`src/rtl/fetch_sequencer.sv`:
```
// fetch_sequencer: instruction-fetch controller. Owns the PC, addresses the
// combinational instruction ROM and registers the fetched instruction into
// the IF/ID stage. Sequences stall, redirect (branch/jump) and halt.
module fetch_sequencer #(
    parameter logic [15:0] RESET_PC    = 16'd1,
    parameter logic [4:0]  HALT_OPCODE = 5'b11010
) (
    input  logic        clk,
    input  logic        reset,
    input  logic        stall,
    input  logic        redirect_valid,
    input  logic [15:0] redirect_pc,
    output logic [15:0] rom_pc,
    input  logic [8:0]  rom_instruction,
    output logic        if_valid,
    output logic [8:0]  if_instruction,
    output logic [15:0] if_pc,
    output logic        halted,
    output logic [15:0] fetch_count
);

    typedef enum logic {RUN, HALTED} state_t;

    // Halt encoding doubles as the reset value of the IF/ID instruction.
    localparam logic [8:0] HALT_INSTR = {HALT_OPCODE, 4'h0};

    state_t      state, state_n;
    logic [15:0] pc, pc_n;
    logic        valid_n;
    logic [8:0]  instr_n;
    logic [15:0] ipc_n;
    logic [15:0] count_n;
    logic        is_halt;

    assign is_halt = (rom_instruction[8:4] == HALT_OPCODE);

    // rom_pc is the bare PC register: no combinational path from inputs.
    assign rom_pc = pc;
    assign halted = (state == HALTED);

    // State and datapath registers; reset restores everything at once.
    always_ff @(posedge clk) begin
        if (reset) begin
            state          <= RUN;
            pc             <= RESET_PC;
            if_valid       <= 1'b0;
            if_instruction <= HALT_INSTR;
            if_pc          <= 16'd0;
            fetch_count    <= 16'd0;
        end else begin
            state          <= state_n;
            pc             <= pc_n;
            if_valid       <= valid_n;
            if_instruction <= instr_n;
            if_pc          <= ipc_n;
            fetch_count    <= count_n;
        end
    end

    // Next-state: redirect beats stall beats normal fetch; HALTED drains the
    // issued halt to a bubble once decode accepts it.
    always_comb begin
        state_n = state;
        pc_n    = pc;
        valid_n = if_valid;
        instr_n = if_instruction;
        ipc_n   = if_pc;
        count_n = fetch_count;
        if (redirect_valid) begin
            // Flushed slot becomes a bubble; old if_* contents are kept.
            state_n = RUN;
            pc_n    = redirect_pc;
            valid_n = 1'b0;
        end else begin
            case (state)
                RUN: begin
                    if (!stall) begin
                        instr_n = rom_instruction;
                        ipc_n   = pc;
                        valid_n = 1'b1;
                        count_n = fetch_count + 16'd1;
                        if (is_halt) begin
                            state_n = HALTED;
                        end else begin
                            pc_n = pc + 16'd1;
                        end
                    end
                end
                HALTED: begin
                    if (!stall) begin
                        valid_n = 1'b0;
                    end
                end
                default: state_n = RUN;
            endcase
        end
    end

endmodule

```
`config.mk`:
```
export PLATFORM = asap7
export DESIGN_NAME = fetch_sequencer
export DESIGN_NICKNAME = d
export VERILOG_FILES = /design/src/rtl/fetch_sequencer.sv
export SDC_FILE = /design/constraint.sdc
export NUM_CORES = 1
export LEC_CHECK = 0
export BUFFER_PORTS_ARGS = -buffer_cell BUFx2_ASAP7_75t_R
export CORE_UTILIZATION = 55
export CORNER = BC
export CTS_BUF_LIST = BUFx2_ASAP7_75t_R BUFx4_ASAP7_75t_R BUFx8_ASAP7_75t_R
export DETAILED_ROUTE_END_ITERATION = 7
export PLACE_DENSITY = 0.8
export SLEW_MARGIN = 40
export SYNTH_ARGS = -nofsm -noshare
export SYNTH_HDL_FRONTEND = slang
export SYNTH_SLANG_ARGS = --single-unit
```
`constraint.sdc`:
```
# times in ps, capacitances in fF
create_clock -name clk -period 265 [get_ports clk]
set_input_delay 53 -clock clk [delete_from_list [all_inputs] [get_ports clk]]
set_output_delay 53 -clock clk [all_outputs]
set_load 0.5 [all_outputs]
```
`asap7_excerpts/config.mk`:
```
# From asap7/config.mk (excerpt)
# A value set with ?= is a default, which the design's own settings replace.
export DONT_USE_CELLS          = *x1p*_ASAP7* *xp*_ASAP7*
export DONT_USE_CELLS          += SDF* ICG*
export IO_PLACER_H             ?= M4
export IO_PLACER_V             ?= M5
export PLACE_DENSITY ?= 0.60
export MIN_ROUTING_LAYER       ?= M2
export MIN_CLK_ROUTING_LAYER   ?= M4
export MAX_ROUTING_LAYER       ?= M7
```
`asap7_excerpts/tech.lef`:
```
# From asap7/lef/asap7_tech_1x_201209.lef (excerpt)
LAYER M2
  TYPE ROUTING ;
  DIRECTION HORIZONTAL ;
  WIDTH 0.018 ;
  PITCH 0.045 0.036 ;
END M2
LAYER M3
  TYPE ROUTING ;
  DIRECTION VERTICAL ;
  PITCH 0.036 ;
  WIDTH 0.018 ;
END M3
LAYER M4
  TYPE ROUTING ;
  DIRECTION HORIZONTAL ;
  PITCH 0.048 ;
  WIDTH 0.024 ;
END M4
LAYER M5
  TYPE ROUTING ;
  DIRECTION VERTICAL ;
  PITCH 0.048 ;
  WIDTH 0.024 ;
END M5
LAYER M6
  TYPE ROUTING ;
  DIRECTION HORIZONTAL ;
  PITCH 0.064 ;
  WIDTH 0.032 ;
END M6
LAYER M7
  TYPE ROUTING ;
  DIRECTION VERTICAL ;
  PITCH 0.064 ;
  WIDTH 0.032 ;
  TYPE ROUTING ;
  DIRECTION VERTICAL ;
END M7
# From asap7/lef/asap7sc7p5t_28_R_1x_220121a.lef (excerpt)
SITE asap7sc7p5t
  CLASS CORE ;
  SIZE 0.054 BY 0.270 ;
END asap7sc7p5t
```
`asap7_excerpts/setRC.tcl`:
```
# From asap7/setRC.tcl (excerpt)
# kohm/um and fF/um, for estimates until the routed wires are extracted.
set_layer_rc -layer M2 -resistance 4.62311E-02 -capacitance 1.84542E-01
set_layer_rc -layer M3 -resistance 3.63251E-02 -capacitance 1.53955E-01
set_layer_rc -layer M4 -resistance 2.03083E-02 -capacitance 1.89434E-01
set_layer_rc -layer M5 -resistance 1.93005E-02 -capacitance 1.71593E-01
set_layer_rc -layer M6 -resistance 1.18619E-02 -capacitance 1.76146E-01
set_layer_rc -layer M7 -resistance 1.25311E-02 -capacitance 1.47030E-01
set_wire_rc -signal -resistance 3.23151E-02 -capacitance 1.73323E-01
set_wire_rc -clock -resistance 5.13971E-02 -capacitance 1.44549E-01
```
`asap7_excerpts/cells.lib`:
```
/* An excerpt, not the whole library; the values are those that the flow read. Cells: for some kinds
   of gate, the type with the most total area after synthesis. It also covers part of the worst
   setup path after synthesis. Delay tables are given for some arcs of that path, cut to the rows
   and columns near its slews and loads. The other tables are samples, cut to their first index
   points. All files have the units and conditions of the first. Everything else is left out. */
/* asap7/lib/NLDM/asap7sc7p5t_INVBUF_RVT_FF_nldm_220122.lib.gz */
library (asap7sc7p5t_INVBUF_RVT_FF_nldm_211120) {
  delay_model : table_lookup;
  capacitive_load_unit (1,ff);
  leakage_power_unit : "1pW";
  time_unit : "1ps";
  voltage_unit : "1V";
  nom_temperature : 0;
  nom_voltage : 0.77;
  operating_conditions (PVT_0P77V_0C) {
    process : 1;
    temperature : 0;
    voltage : 0.77;
  }
  lu_table_template (delay_template_7x7_x1) {
    variable_1 : input_net_transition;
    variable_2 : total_output_net_capacitance;
  }
  cell (BUFx2_ASAP7_75t_R) {
    area : 0.0729;
    pin (Y) {
      direction : output;
      function : "A";
      max_capacitance : 92.16;
      timing () {
        related_pin : "A";
        timing_sense : positive_unate;
        timing_type : combinational;
        cell_fall (delay_template_7x7_x1) {
          index_1 ("5, 10, 20");
          index_2 ("2.88, 5.76");
          values ( \
            "15.6055, 19.421", \
            "17.2451, 21.0313", \
            "20.3794, 24.1683" \
          );
        }
      }
    }
    pin (A) {
      direction : input;
      capacitance : 0.577042;
    }
  }
  cell (INVx1_ASAP7_75t_R) {
    area : 0.04374;
    leakage_power () {
      value : 32.6162;
    }
    pin (Y) {
      direction : output;
      function : "!A";
      max_capacitance : 46.08;
    }
    pin (A) {
      direction : input;
      capacitance : 0.683716;
    }
  }
}
/* asap7/lib/NLDM/asap7sc7p5t_OA_RVT_FF_nldm_211120.lib.gz */
library (asap7sc7p5t_OA_RVT_FF_nldm_211120) {
  lu_table_template (delay_template_7x7_x1) {
    variable_1 : input_net_transition;
    variable_2 : total_output_net_capacitance;
  }
  power_lut_template (power_template_7x7_x1) {
    variable_1 : input_transition_time;
    variable_2 : total_output_net_capacitance;
  }
  cell (OA211x2_ASAP7_75t_R) {
    area : 0.11664;
    leakage_power () {
      value : 109.87;
    }
    pin (Y) {
      direction : output;
      function : "(A1 * B * C) + (A2 * B * C)";
      max_capacitance : 92.16;
      internal_power () {
        related_pin : "C";
        when : "(!A1 * A2 * B)";
        rise_power (power_template_7x7_x1) {
          index_1 ("5, 10, 20");
          index_2 ("1.44, 2.88, 5.76");
          values ( \
            "0.241871, 0.248194, 0.257926", \
            "0.239628, 0.245737, 0.255553", \
            "0.236844, 0.242005, 0.245015" \
          );
        }
      }
    }
    pin (A1) {
      direction : input;
      capacitance : 0.541166;
    }
    pin (A2) {
      direction : input;
      capacitance : 0.570419;
    }
    pin (B) {
      direction : input;
      capacitance : 0.437017;
    }
    pin (C) {
      direction : input;
      capacitance : 0.447261;
    }
  }
  cell (OAI21x1_ASAP7_75t_R) {
    area : 0.11664;
    pin (Y) {
      direction : output;
      function : "(!A1 * !A2) + (!B)";
      max_capacitance : 46.08;
      timing () {
        related_pin : "A2";
        timing_sense : negative_unate;
        timing_type : combinational;
        cell_rise (delay_template_7x7_x1) {
          index_1 ("5, 10, 20");
          index_2 ("0.72, 1.44");
          values ( \
            "7.62249, 9.5004", \
            "8.79694, 10.7015", \
            "10.6223, 12.7978" \
          );
        }
      }
    }
    pin (A1) {
      direction : input;
      capacitance : 1.23921;
    }
    pin (A2) {
      direction : input;
      capacitance : 1.07892;
    }
    pin (B) {
      direction : input;
      capacitance : 1.37889;
    }
  }
}
/* asap7/lib/NLDM/asap7sc7p5t_SIMPLE_RVT_FF_nldm_211120.lib.gz */
library (asap7sc7p5t_SIMPLE_RVT_FF_nldm_250407) {
  lu_table_template (delay_template_7x7) {
    variable_1 : input_net_transition;
    variable_2 : total_output_net_capacitance;
  }
  cell (AND3x2_ASAP7_75t_R) {
    area : 0.10206;
    pin (Y) {
      direction : output;
      function : "(A * B * C)";
      max_capacitance : 92.16;
      timing () {
        related_pin : "B";
        timing_sense : positive_unate;
        timing_type : combinational;
        cell_rise (delay_template_7x7) {
          index_1 ("10, 20");
          index_2 ("1.44, 2.88, 5.76");
          values ( \
            "21.4611, 24.3906, 29.2467", \
            "23.4622, 26.3911, 31.2366" \
          );
        }
      }
    }
    pin (A) {
      direction : input;
      capacitance : 0.654126;
    }
    pin (B) {
      direction : input;
      capacitance : 0.612335;
    }
    pin (C) {
      direction : input;
      capacitance : 0.645518;
    }
  }
  cell (NAND2x1_ASAP7_75t_R) {
    area : 0.08748;
    cell_leakage_power : 73.0228;
    leakage_power () {
      value : 73.0228;
    }
    pin (Y) {
      direction : output;
      function : "(!A) + (!B)";
      max_capacitance : 46.08;
    }
    pin (A) {
      direction : input;
      capacitance : 1.07898;
    }
    pin (B) {
      direction : input;
      capacitance : 1.08055;
    }
  }
  cell (OR5x1_ASAP7_75t_R) {
    area : 0.11664;
    pin (Y) {
      direction : output;
      function : "(A) + (B) + (C) + (D) + (E)";
      max_capacitance : 46.08;
      timing () {
        related_pin : "D";
        timing_sense : positive_unate;
        timing_type : combinational;
        cell_fall (delay_template_7x7) {
          index_1 ("10, 20");
          index_2 ("0.72, 1.44");
          values ( \
            "31.9488, 35.1254", \
            "33.6021, 36.7786" \
          );
        }
      }
    }
    pin (A) {
      direction : input;
      capacitance : 0.56734;
    }
    pin (B) {
      direction : input;
      capacitance : 0.522478;
    }
    pin (C) {
      direction : input;
      capacitance : 0.520474;
    }
    pin (D) {
      direction : input;
      capacitance : 0.52088;
    }
    pin (E) {
      direction : input;
      capacitance : 0.561649;
    }
  }
}
/* asap7/lib/NLDM/asap7sc7p5t_SEQ_RVT_FF_nldm_220123.lib */
library (asap7sc7p5t_SEQ_RVT_FF_nldm_220123) {
  power_lut_template (passive_power_template_7x1) {
    variable_1 : input_transition_time;
  }
  cell (DFFHQNx1_ASAP7_75t_R) {
    area : 0.2916;
    leakage_power () {
      value : 150.698;
    }
    pin (QN) {
      direction : output;
      function : "IQN";
      max_capacitance : 46.08;
    }
    pin (CLK) {
      direction : input;
      capacitance : 0.52201;
      internal_power () {
        when : "(!D * !QN)";
        fall_power (passive_power_template_7x1) {
          index_1 ("5, 10");
          values ( \
            "0.729938, 0.724046" \
          );
        }
      }
    }
    pin (D) {
      direction : input;
      capacitance : 0.62135;
    }
    ff (IQN,IQNN) {
      clocked_on : "CLK";
      next_state : "!D";
    }
  }
}
```
The excerpt's cells in the synthesized netlist
{"cell": "DFFHQNx1", "count": 59, "area_um2": 17.204}
{"cell": "OA211x2", "count": 26, "area_um2": 3.033}
{"cell": "INVx1", "count": 68, "area_um2": 2.974}
{"cell": "NAND2x1", "count": 27, "area_um2": 2.362}
{"cell": "BUFx2", "count": 21, "area_um2": 1.531}
{"cell": "OAI21x1", "count": 8, "area_um2": 0.933}
{"cell": "OR5x1", "count": 8, "area_um2": 0.933}
{"cell": "AND3x2", "count": 3, "area_um2": 0.306}
{"cell": "types not in the excerpt (20)", "count": 128, "area_um2": 13.137}
{"cell": "all cells", "count": 348, "area_um2": 42.413}

Slew, load and delay along the worst setup path after synthesis
Ideal clock, no wire load.
{"block": "synth_launch", "kind": "input -> register", "input_arrival_ps": 53.0}
{"cell": "BUFx2", "arc": "A->Y", "edges": "fall->fall", "in_slew_ps": 0.0, "load_cap_fF": 5.46, "cell_delay_ps": 17.4}
{"cell": "OR5x1", "arc": "D->Y", "edges": "fall->fall", "in_slew_ps": 16.5, "load_cap_fF": 1.33, "cell_delay_ps": 35.7}
{"cell": "BUFx6f", "arc": "A->Y", "edges": "fall->fall", "in_slew_ps": 14.7, "load_cap_fF": 6.88, "cell_delay_ps": 17.0}
{"cell": "OR5x1", "arc": "E->Y", "edges": "fall->fall", "in_slew_ps": 9.4, "load_cap_fF": 1.33, "cell_delay_ps": 34.9}
{"cell": "BUFx6f", "arc": "A->Y", "edges": "fall->fall", "in_slew_ps": 15.1, "load_cap_fF": 6.87, "cell_delay_ps": 17.1}
{"cell": "OAI21x1", "arc": "A2->Y", "edges": "fall->rise", "in_slew_ps": 9.4, "load_cap_fF": 0.61, "cell_delay_ps": 8.4}
{"cell": "AND3x2", "arc": "B->Y", "edges": "rise->rise", "in_slew_ps": 15.4, "load_cap_fF": 0.62, "cell_delay_ps": 20.9}
{"block": "synth_path_end", "arrival_time_ps": 204.4, "required_time_ps": 249.8, "setup_slack_ps": 45.4}

==> key figures <==
GRT
  – First-pass GRT wire length: approximately 1300 um
  – All-Layer GR Usage: 8.89%
  – Largest net degree at the start of global routing: 34
  – Vias in the first global route: about 3000
  – Grt total ovfl: 0

CTS
  – Post_cts resized: 0
  – Worst-Skew Late Latency: 45 ps
  – CTS tree: done
  – Root buffer cell: BUFx2
  – CTS Hold Bufs: 0
  – Worst-case clock buffer depth: 2
  – CTS Buf Count: 9
  – CTS HTree Levels: 3
  – Clk sink count: just under 60
  – Number of setup buffers added after CTS: 0
  – Clock transition at path regs: about 23 ps

Setup path
  – Worst-case reg-to-reg path depth: 5
  – Worst R2R Setup Slack: 49 ps
  – R2R Path Start: fetch_count[0]
  – CP Capture Type: flip-flop
  – Crit path kind: flip-flop to flip-flop
  – Bufs and invs on worst path: 0
  – Arr. time, crit path: about 250 ps
  – Critical Path RT: about 300 ps
  – Slowest CP cell: OR5x1
  – Worst-path maximum fanout: 7
  – WP depth: 5
  – Slowest stage delay, CP: ~55 ps
  – Crit path from: fetch_count[0]
  – Most frequent CP cell: OR5x1
  – CP cell instances: OR3x2 > OR5x1 > OR5x1 > OAI21x1 > AND3x2
  – Crit-path leading delay family: simple AND/OR/NAND/NOR gates
  – Reg2reg end: fetch_count[10]
  – Worst setup path end: fetch_count[10]
  – CP startpoint kind: flip-flop

Timing
  – Period utilisation layout: 81.5%
  – Slew @ Worst Pin: around 62 ps
  – Total negative slack: 0 ps
  – Setup violators final: 0
  – RSZ-0062 raised after global routing: no
  – Count of final hold-check violations: 0
  – Relative slew margins: ~81%
  – Clk_skew: a little over 4 ps
  – Final Max Tran Viols: 0
  – PnR worst setup slack: roughly 50 ps
  – Fmax: around 4600 MHz
  – Minimum clock period: approximately 220 ps

Synthesis
  – Synth Instances: roughly 350
  – Post-synthesis sequential area ratio: 40.6%
  – Top-count cell post-synth: INVx1
  – Largest area contributor in the netlist: DFFHQNx1
  – Post-synthesis register bit count: 59
  – Synth Flop Type: DFFHQNx1
  – Most area-consuming cells after synthesis: DFFHQNx1 (41%), OA211x2 (7.2%), INVx1 (7.0%)
  – Commonest cells in the netlist: INVx1 (68), DFFHQNx1 (59), NAND2x1 (27)
  – Post-Syn Area: 42.4 sq um
  – Post-Syn Area per Cell: around 0.12 sq um
  – Net Count, Synth: approximately 380
  – Yosys cell types: 28
  – Share of the synthesized area in the top cell type: 40.6%
  – Async set or reset register ratio after synthesis: 0%
  – Synth Warn #: 1

Power and ir drop
  – VDD IR max: 3.88 mV
  – Leakage: roughly 32 nW
  – PD cells: between 10000 and 15000 mW/mm^2

Status
  – Status: completed

Detailed routing
  – Drc violations: 0
  – Drt total wl: 827 um
  – DRC marker count from the first detailed-route iteration: 62
  – WL M2: 306 um
  – TritonRoute pass-1 iters: 4
  – M4 WL: around 94 um
  – WL M3: around 370 um
  – Vias per std cell: ~6.5
  – Vias: between 3000 and 4000
  – Avg WL per Cell: between 1.5 and 2 um
  – Routed Antenna Nets: 0

Die
  – Die area: about 120 sq um
  – Num rows: 32
  – Starting Density: between 50% and 60%
  – Die Y: roughly 11 um
  – Number of I/O pins: slightly below 90
  – Die W: 10.8 um
  – CORE AREA: 75.6 sq um

Layout
  – Fin nets: 460
  – Layout cell share with drive strength beyond 1: between 40% and 50%
  – Final cell count without fillers: around 500
  – Fill count: between 400 and 500
  – Finished Cell Area: between 50 and 60 sq um
  – Layout area overhead: 19.9%
  – Util after Layout: 67.3%
  – Ant diodes: 0

Place
  – Post-DP HPWL: ~630 um
  – Placed inst area: roughly 49 sq um
  – Dpl ws: between 40 and 50 ps
  – Routability cong.: 0.521
  – # port buffers: 87
  – Dpl cells: 484

Hold path
  – Min-Delay Path Class: input port to flip-flop

Run
  – Max-cap violations: 0
==> per-stage QoR <==
| step | hold WS [ps] | power, W |
|---|---|---|
| 6_report | 19.9 | 0.000689 |
| 5_1_grt | 18.2 | 0.000708 |
| 3_3_place_gp | 47.1 | 0.000480 |
| 2_1_floorplan | 45.9 | 0.000447 |
| 3_5_place_dp | 47.6 | 0.000480 |
| 4_1_cts | 19.2 | 0.000692 |
==> worst min-delay path: cells and delay by family <==
kind,cells,cell delay [ps]
AO/OA/AOI/OAI,2,14
buffers and inverters,1,11
==> worst min path at each step <==
stage                 startpoint           endpoint  slack (ps)  cells past startpoint
6_report          redirect_pc[3]          rom_pc[3]          20                      3
5_1_grt           redirect_pc[3]          rom_pc[3]          18                      3
4_1_cts           redirect_pc[3]          rom_pc[3]          19                      3
3_5_place_dp   if_instruction[5]  if_instruction[5]          48                      2
3_3_place_gp   if_instruction[5]  if_instruction[5]          47                      2
2_1_floorplan     fetch_count[3]     fetch_count[3]          46                      2
==> where the power goes <==
group	switching (W)	internal [W]	leakage, nW
combinational	0.0000457	0.0000556	21.9
sequential	0.0000132	0.000352	9.48
clock	0.000119	0.000102	0.957
total	0.000178	0.000511	32.4
==> cell type report <==
type	instances	area [sq um]	share of cell area, %
multi-input combinational	197	20.4	40.0
sequential	59	17.2	33.8
timing repair buffer	95	7.04	13.8
inverter	69	3.03	5.96
tap	64	1.87	3.67
clock buffer	13	1.25	2.46
clock inverter	2	0.117	0.229
==> routing by layer <==
metal | share of wire (%) | global-route usage [%]
M3 | 45 | 16.8
M4 | 11 | 3.32
M5 | 6.5 | 4.37
M2 | 37 | 19.3
M7 | 0 | 0
M6 | 0 | 0
==> cell usage in the layout, fill, tap and decap left out <==
cell,netlist,routed
NOR2x1,8,8
OA211x2,26,26
AO21x1,8,8
OR4x1,8,8
OR5x1,8,8
AOI22x1,1,1
AND2x2,19,19
BUFx2,21,97
BUFx3,0,8
AOI21x1,2,2
AO221x1,4,4
AND5x1,4,4
AO32x1,5,5
OR3x2,2,2
OR4x2,3,3
NAND2x1,27,27
INVx1,68,68
BUFx8,0,3
OR3x1,23,23
OAI21x1,8,8
OR3x4,2,2
OR2x2,15,15
AND4x1,2,2
AND3x1,7,7
AND3x2,3,3
XNOR2x1,1,1
XNOR2x2,11,11
DFFHQNx1,59,59
INVx2,1,3
==> state kept, by name, summed over array words and instances (netlist names) <==
name / count
if_instruction: 9
if_valid: 1
rom_pc: 16
if_pc: 16
halted: 1
fetch_count: 16
==> kinds of logic after synthesis <==
logic type	Yosys count	synth area share [%]
and+or+nand+nor	131	28.8
xor gates and xnor gates	12	4.57
buffers and inverters	92	11.4
AOI/OAI and AO/OA	54	14.6
DFF	59	40.6
No activity file was read; power rests on OpenSTA's default activity.
